$ cat config.mk
export PLATFORM = ihp-sg13g2
export DESIGN_NAME = mix_out_sched
export DESIGN_NICKNAME = d
export VERILOG_FILES = /design/src/rtl/mix_out_sched.sv
export SDC_FILE = /design/constraint.sdc
export NUM_CORES = 1
export LEC_CHECK = 0
export BUFFER_PORTS_ARGS = -buffer_cell sg13g2_buf_2
export CAP_MARGIN = 30
export CORE_MARGIN = 22
export CORE_UTILIZATION = 41
export DETAILED_ROUTE_END_ITERATION = 8
export GPL_TIMING_DRIVEN = 0
export RECOVER_POWER = 100
export SLEW_MARGIN = 20
export SYNTH_ARGS = -nofsm -noshare
export SYNTH_HDL_FRONTEND = slang
export SYNTH_SLANG_ARGS = --single-unit
$ cat constraint.sdc
create_clock -name sys_clk -period 1.6 [get_ports sys_clk]
set_input_delay 0.48 -clock sys_clk [delete_from_list [all_inputs] [get_ports sys_clk]]
set_output_delay 0.48 -clock sys_clk [all_outputs]
set_load 0.03 [all_outputs]
$ cat src/rtl/mix_out_sched.sv
// Mixer output scheduler: divides sys_clk into a sample strobe, captures the
// mixer product into a one-entry hold buffer and serializes it MSB-first as
// BW-bit bytes over a valid/ready handshake. Samples arriving while the hold
// buffer is occupied and not draining are dropped and counted.
module mix_out_sched #(
  parameter int DIV = 1042,
  parameter int DW  = 48,
  parameter int BW  = 8
) (
  input  logic          sys_clk,
  input  logic          sys_rst_n,
  input  logic          enable,
  output logic          sample_tick,
  input  logic [DW-1:0] prod_data,
  output logic [BW-1:0] byte_data,
  output logic          byte_valid,
  input  logic          byte_ready,
  output logic          byte_sof,
  output logic          busy,
  output logic [15:0]   ovf_cnt
);

  localparam int              NB       = DW / BW;
  localparam int              IW       = (NB > 1) ? $clog2(NB) : 1;
  localparam logic [15:0]     CNT_LAST = 16'(DIV - 1);
  localparam logic [IW-1:0]   IDX_LAST = IW'(NB - 1);

  typedef enum logic {IDLE, SEND} state_t;

  state_t        state_q, state_d;
  logic [15:0]   cnt_q, cnt_d;
  logic [DW-1:0] hold_q, hold_d;
  logic [DW-1:0] shift_q, shift_d;
  logic          hold_full_q, hold_full_d;
  logic [IW-1:0] idx_q, idx_d;
  logic [15:0]   ovf_cnt_q, ovf_cnt_d;
  logic          tick;
  logic          drain;

  assign tick = enable & (cnt_q == CNT_LAST);

  // Sample-rate divider: free-runs 0..DIV-1 while enabled, parked at 0 otherwise.
  always_comb begin
    cnt_d = cnt_q;
    if (!enable) begin
      cnt_d = '0;
    end else if (cnt_q == CNT_LAST) begin
      cnt_d = '0;
    end else begin
      cnt_d = cnt_q + 16'd1;
    end
  end

  // Serializer FSM next state; drain flags a hold-to-shift transfer this cycle.
  always_comb begin
    state_d = state_q;
    shift_d = shift_q;
    idx_d   = idx_q;
    drain   = 1'b0;
    case (state_q)
      IDLE: begin
        if (hold_full_q) begin
          shift_d = hold_q;
          idx_d   = '0;
          drain   = 1'b1;
          state_d = SEND;
        end
      end
      SEND: begin
        if (byte_ready) begin
          if (idx_q != IDX_LAST) begin
            shift_d = shift_q << BW;
            idx_d   = idx_q + IW'(1);
          end else if (hold_full_q) begin
            // Back-to-back word: reload without an idle bubble.
            shift_d = hold_q;
            idx_d   = '0;
            drain   = 1'b1;
          end else begin
            state_d = IDLE;
          end
        end
      end
      default: state_d = IDLE;
    endcase
  end

  // Hold buffer and drop counter: a tick may capture when the slot frees this cycle.
  always_comb begin
    hold_d      = hold_q;
    hold_full_d = hold_full_q;
    ovf_cnt_d   = ovf_cnt_q;
    if (drain) begin
      hold_full_d = 1'b0;
    end
    if (tick) begin
      if (!hold_full_q || drain) begin
        hold_d      = prod_data;
        hold_full_d = 1'b1;
      end else if (ovf_cnt_q != 16'hFFFF) begin
        ovf_cnt_d = ovf_cnt_q + 16'd1;
      end
    end
  end

  // Control and output-facing state, cleared asynchronously.
  always_ff @(posedge sys_clk or negedge sys_rst_n) begin
    if (!sys_rst_n) begin
      state_q     <= IDLE;
      cnt_q       <= '0;
      shift_q     <= '0;
      hold_full_q <= 1'b0;
      idx_q       <= '0;
      ovf_cnt_q   <= '0;
    end else begin
      state_q     <= state_d;
      cnt_q       <= cnt_d;
      shift_q     <= shift_d;
      hold_full_q <= hold_full_d;
      idx_q       <= idx_d;
      ovf_cnt_q   <= ovf_cnt_d;
    end
  end

  // Hold payload is only meaningful while hold_full_q is set, so it needs no reset.
  always_ff @(posedge sys_clk) begin
    hold_q <= hold_d;
  end

  assign byte_valid  = (state_q == SEND);
  assign byte_data   = shift_q[DW-1 -: BW];
  assign byte_sof    = byte_valid & (idx_q == '0);
  assign busy        = byte_valid | hold_full_q;
  assign ovf_cnt     = ovf_cnt_q;
  assign sample_tick = tick;

endmodule
==> run metrics, run 1 <==
status finished with violations; failing checks max-fanout violations, negative setup slack; post-route ant nets 0; First-pass DRT Iterations 4; Final setup viols 1; clk sinks 133; CP max FO 3; post-layout util 0.538; initial antenna violation count 0; vias in the first global route 5037; largest net degree at the start of global routing 17; Fin Clk Skew 0.00413 ns; Fmax achieved 0.617 GHz; Worst Max-Slew Pin Slew 0.301 ns; commonest non-fill, non-tap cells in the layout dfrbpq_1 (122), buf_2 (87), buf_1 (79); final hold vios 0; Slew headroom 0.880; P per Cell Area 697 nW/um2; post-synthesis sequential area ratio 0.586; # Max-Cap Violations 0; Clk Latency, worst-skew pair 0.36 ns; total CTS buffers 49; critical path required time 1.12 ns; CTS tree done; Leak Pwr 873 nW; min cycle time layout 1.62 ns; Die Width 209 um; Register Area 6540 um2; Slew Limit Fails 0; total wire length 21300 um; Die Y-Extent 209 um; max-fanout violation count 1; footprint of the multi-input gates 4020 um2; post-route clock period utilization 1.01; IO Port Bufs 78; wire length per cell 26.8 um; Clock transition at path regs 0.02 ns; detailed placement HPWL 16400 um; library cells used by synthesis 31; CORE AREA 26700 um2; largest cells by area after synthesis dfrbpq_1 (59%), mux2_1 (8.5%), a21o_1 (5.1%), nand3_1 (4.0%), a21oi_1 (3.9%); Root Driver buf_8; total grt overflow 0; largest area contributor in the netlist dfrbpq_1; number of fill cells 1444; Starting DRT DRC Count 191; Synth Cell Area 11100 um2; P&R area growth vs syn 29.2%; Die ar. 43500 um2; DRC viols 0; flops & latches, synth 133; H-tree levels 5; routability cong. 0.488; VDD IR max 0.00964 V; Avg Vias per Cell 5.78; maximum clock insertion buffer count 3; dpl ws -0.590 ns; Ys Warns 1; Synth Area per Inst 20.0 um2; # IOs 80; TAP cells 0; # nets final 843; critical path class reg2out; Inserted Diodes 0; Synth top area share 0.586; leading cell type in the layout, fill and taps excluded dfrbpq_1; RSZ-0062 raised after global routing yes; PnR worst setup slack -0.0217 ns; hold slack 0.283 ns; layout cell share with drive strength beyond 1 0.229; Cell Rows 43; effective utilization at floorplan 0.416; crit end category primary output; DR vias 4589; gr usage total 0.0674; Hold Path Class reg2reg; synthesized instance count 555; WP data arrival 1.14 ns; first-pass GRT wire length 33500 um; crit path launch type flip-flop
==> registers in the layout, summed over array words and instances, names as in the netlist <==
register,flops
ovf_cnt,16
byte_valid,1
idx_q,3
hold_full_q,1
shift_q,48
cnt_q,16
hold_q,48
==> final cells by class <==
cell class | count | share of cell area
tie cells | 48 | 0.0243
clock buffers | 49 | 0.105
plain buffers | 48 | 0.0361
repair buffers | 141 | 0.0909
inverters | 16 | 0.00670
flip-flops and latches | 133 | 0.455
clock inverters | 5 | 0.00190
multi-input cells | 354 | 0.280
==> metal layers <==
layer,wire (um),GRT usage,vias to the layer above
Metal5,0,0,-
Metal4,292,0,0
Metal3,9130,0.105,71
Metal2,11900,0.172,2050
Metal1,-,-,2468
==> Yosys cell counts <==
master,instances
a21o_1,45
a21oi_1,48
a22oi_1,9
and2_1,19
and3_1,7
and4_1,5
and4_2,1
buf_1,30
buf_2,10
buf_4,6
buf_8,5
dfrbpq_1,133
inv_1,16
mux2_1,52
nand2_1,54
nand2b_1,5
nand3_1,49
nand3b_1,2
nand4_1,10
nor2_1,4
nor2_2,2
nor2b_1,4
nor3_1,5
nor3_2,1
nor4_1,5
nor4_2,1
o21ai_1,2
or2_1,3
tiehi,1
xnor2_1,17
xor2_1,4
==> logic make-up after synthesis <==
| logic type | count (synthesis) | share of synthesized area |
|---|---|---|
| multiplexers | 52 | 0.0849 |
| AO/OA/AOI/OAI | 104 | 0.101 |
| other | 1 | 0.000653 |
| XOR/XNOR | 21 | 0.0274 |
| flip-flops | 133 | 0.586 |
| buffers and inverters | 67 | 0.0540 |
| AND/OR/NAND/NOR | 177 | 0.146 |
==> final timing paths <==
check / cells past startpoint / to / startpoint / slack (ns)
min reg2reg: 1 / cnt_q[0] / cnt_q[0] / 0.28
min in group asynchronous: 2 / shift_q[6] / sys_rst_n / 0.50
max: 6 / sample_tick / cnt_q[14] / -0.02
min: 1 / cnt_q[0] / cnt_q[0] / 0.28
max in group asynchronous: 4 / shift_q[13] / sys_rst_n / 0.56
max reg2reg: 7 / ovf_cnt[11] / ovf_cnt[0] / 0.10
==> repair_timing <==
item                                    in CTS  in global routing
endpoints found under the setup margin      54                 54
pin swaps                                    6                 10
resized for setup                           35                 19
hold buffers                                 0                  0
setup buffers                               11                 11
==> report_power, final <==
group | internal (mW) | switching, mW | total, mW
combinational | 0.445 | 0.778 | 1.22
clock | 2.97 | 1.20 | 4.17
sequential | 4.57 | 0.0357 | 4.61
total | 7.99 | 2.01 | 10.0
==> per-stage QoR <==
stage | TNS, ns | cells | area, um2 | power [mW]
CTS | -0.0780 | 789 | 14300 | 9.99
global placement | -15.68 | 680 | 12200 | 5.57
detailed placement | -13.73 | 725 | 12500 | 5.74
finish | -0.0217 | 794 | 14400 | 10.0
floorplan | 0 | 602 | 11500 | 5.26
global route | -0.113 | 794 | 14400 | 10.3
==> critical path, stage by stage, from the launching register on <==
cell and delay (ns):
dfrbpq_2 0.19, nor4_2 0.16, and2_1 0.13, nand3_1 0.09, buf_4 0.11, inv_4 0.03, buf_8 0.07
No activity file was read; power rests on OpenSTA's default activity.
==> inputs of run 2 (changes only) <==
Settings changed: BUFFER_PORTS_ARGS -buffer_cell sg13g2_buf_2 to -buffer_cell sg13g2_buf_4, PLACE_DENSITY from default to 0.66.
==> run 2 against run 1 <==
The run still ends with max-fanout violations, negative setup slack unresolved. Clock skew grew 0.0084 ns. Non-clock buffer count shrank 2. Maximum frequency is essentially flat. Critical path depth is the same. Sequential power is essentially flat. Routed wire length grew 1.7%. Clock power is essentially flat. First-iteration DRC count shrank 8.9%. Critical endpoint unchanged. Largest power group unchanged.
==> run metrics, run 2 (synthesized netlist as in run 1, its figures left out) <==
status finished with violations; failing checks max-fanout violations, negative setup slack; TAP cells 0 (unchanged); vias in the first global route 4993 (-0.87%); CTS Hold Bufs 0 (unchanged); commonest non-fill, non-tap cells in the layout dfrbpq_1 (122), buf_4 (83), buf_1 (76); gr usage total 0.0686 (+0.00127); final hold vios 0 (unchanged); DR vias 4597 (+0.17%); PnR worst setup slack -0.0231 ns (-0.00140 ns); critical path required time 1.12 ns (about the same); Clock transition at path regs 0.02 ns (about the same); Hold Path Depth 2 (+1); IO Port Bufs 78 (unchanged); hold slack 0.303 ns (+0.0196 ns); r2r endpoint ovf_cnt[3]; Worst R2R Path Depth 9 (+2); Post-Layout Cell Count 792 (-0.25%); R2R Path Start byte_valid; Final Power 10.0 mW (+0.47%); CTS tree done; post-route ant nets 0 (unchanged); P&R area growth vs syn 33.8%; CORE AREA 26700 um2 (unchanged); # IOs 80 (unchanged); initial antenna violation count 0 (unchanged); wire length per cell 27.4 um (+1.9%); # nets final 841 (-0.24%); Avg Vias per Cell 5.80 (+0.43%); post-layout util 0.557 (+0.0191); CP Launch Point cnt_q[11]; largest net degree at the start of global routing 17 (unchanged); Hold Crit Endpoint hold_q[23]; Leak Pwr 861 nW (-1.3%); layout cell share with drive strength beyond 1 0.230 (+0.000579); First-pass DRT Iterations 4 (unchanged); effective utilization at floorplan 0.416 (unchanged); post-placement cell count 724 (-0.14%); hold path start prod_data[23]; Fin Clk Skew 0.0126 ns (+0.00844 ns); Clk Latency, worst-skew pair 0.37 ns (about the same); Root Driver buf_8; Slew headroom 0.895 (+0.0152); largest registers hold_q (48), shift_q (48); Die Y-Extent 209 um (unchanged); P per Cell Area 676 nW/um2 (-3.0%); Inserted Diodes 0 (unchanged); min cycle time layout 1.62 ns (+0.00140 ns); Die ar. 43500 um2 (unchanged); routability cong. 0.496 (+1.6%); DRC viols 0 (unchanged); critical path class reg2out; VDD IR max 0.00688 V (-29%); dpl ws -0.582 ns (+0.00846 ns); Fmax achieved 0.616 GHz (about the same); Die Width 209 um (unchanged); Slew Limit Fails 0 (unchanged); leading cell type in the layout, fill and taps excluded dfrbpq_1; Starting DRT DRC Count 174 (-8.9%); detailed placement HPWL 16200 um (-0.77%); Final setup viols 1 (unchanged); crit path launch type flip-flop; crit end category primary output; WP data arrival 1.14 ns (about the same); total wire length 21700 um (+1.7%); clk sinks 133 (unchanged); Worst Max-Slew Pin Slew 0.263 ns (-0.0381 ns); max-fanout violation count 1 (unchanged); RSZ-0062 raised after global routing yes; # Max-Cap Violations 0 (unchanged); post-route clock period utilization 1.01 (about the same); total CTS buffers 49 (unchanged); H-tree levels 5 (unchanged); Cell Rows 43 (unchanged); CP max FO 3 (unchanged); total grt overflow 0 (unchanged); maximum clock insertion buffer count 3 (unchanged); Hold Path Class in2reg; flop-to-flop setup slack 0.07 ns (-0.03 ns); first-pass GRT wire length 33900 um (+1.1%)
## run 2: cell count changes in the layout (fill, tap and decap cells not counted), sizes merged
cell / delta
buf: -2
## run 2: metal layers
metal   share of wire  routed length (um)  track usage  vias to the layer above
Metal5              0                   0            0                        -
Metal4          0.015                 327            0                        0
Metal2           0.56               12200        0.176                     2087
Metal1              -                   -            -                     2461
Metal3           0.42                9140        0.106                       49
## run 2: layout make-up
class | count | area [um2]
Buffer | 48 | 535
Clock buffer | 49 | 1500
Clock inverter | 5 | 27.2
Fill cell | 1371 | 11800
Inverter | 16 | 96.2
Multi-Input combinational cell | 354 | 4020
Sequential cell | 133 | 6540
Tie cell | 48 | 348
Timing Repair Buffer | 139 | 1800
## run 2: metrics by stage
| stage | TNS [ns] | instance area, um2 |
|---|---|---|
| final | -0.0231 | 14900 |
| after global routing | -0.258 | 14900 |
| after CTS | -0.103 | 14600 |
| after detailed placement | -12.93 | 12900 |
| after global placement | -0.0614 | 12600 |
| after floorplan | 0 | 11500 |
## run 2: power by group
part           switching (mW)  internal (mW)
clock                    1.21           2.97
combinational           0.779          0.479
sequential             0.0377           4.57
total                    2.03           8.02
## run 2: critical path, stage by stage (launching register included)
cell      delay [ns]
dfrbpq_2        0.19
nor4_2          0.16
and2_1          0.13
nand3_1         0.09
buf_4           0.10
inv_4           0.03
buf_8           0.07
## run 2: worst max path at each step
| stage | endpoint | slack, ns |
|---|---|---|
| after floorplan | ovf_cnt[13] | 0.15 |
| final | sample_tick | -0.02 |
| after global routing | sample_tick | -0.11 |
| after CTS | sample_tick | -0.10 |
| after global placement | ovf_cnt[13] | -0.03 |
| after detailed placement | hold_q[43] | -0.58 |
## run 2: what timing repair did
item	in CTS	in global routing
setup endpoints to repair	56	40
pin swaps	5	6
resized for setup	31	26
setup buffers	8	9
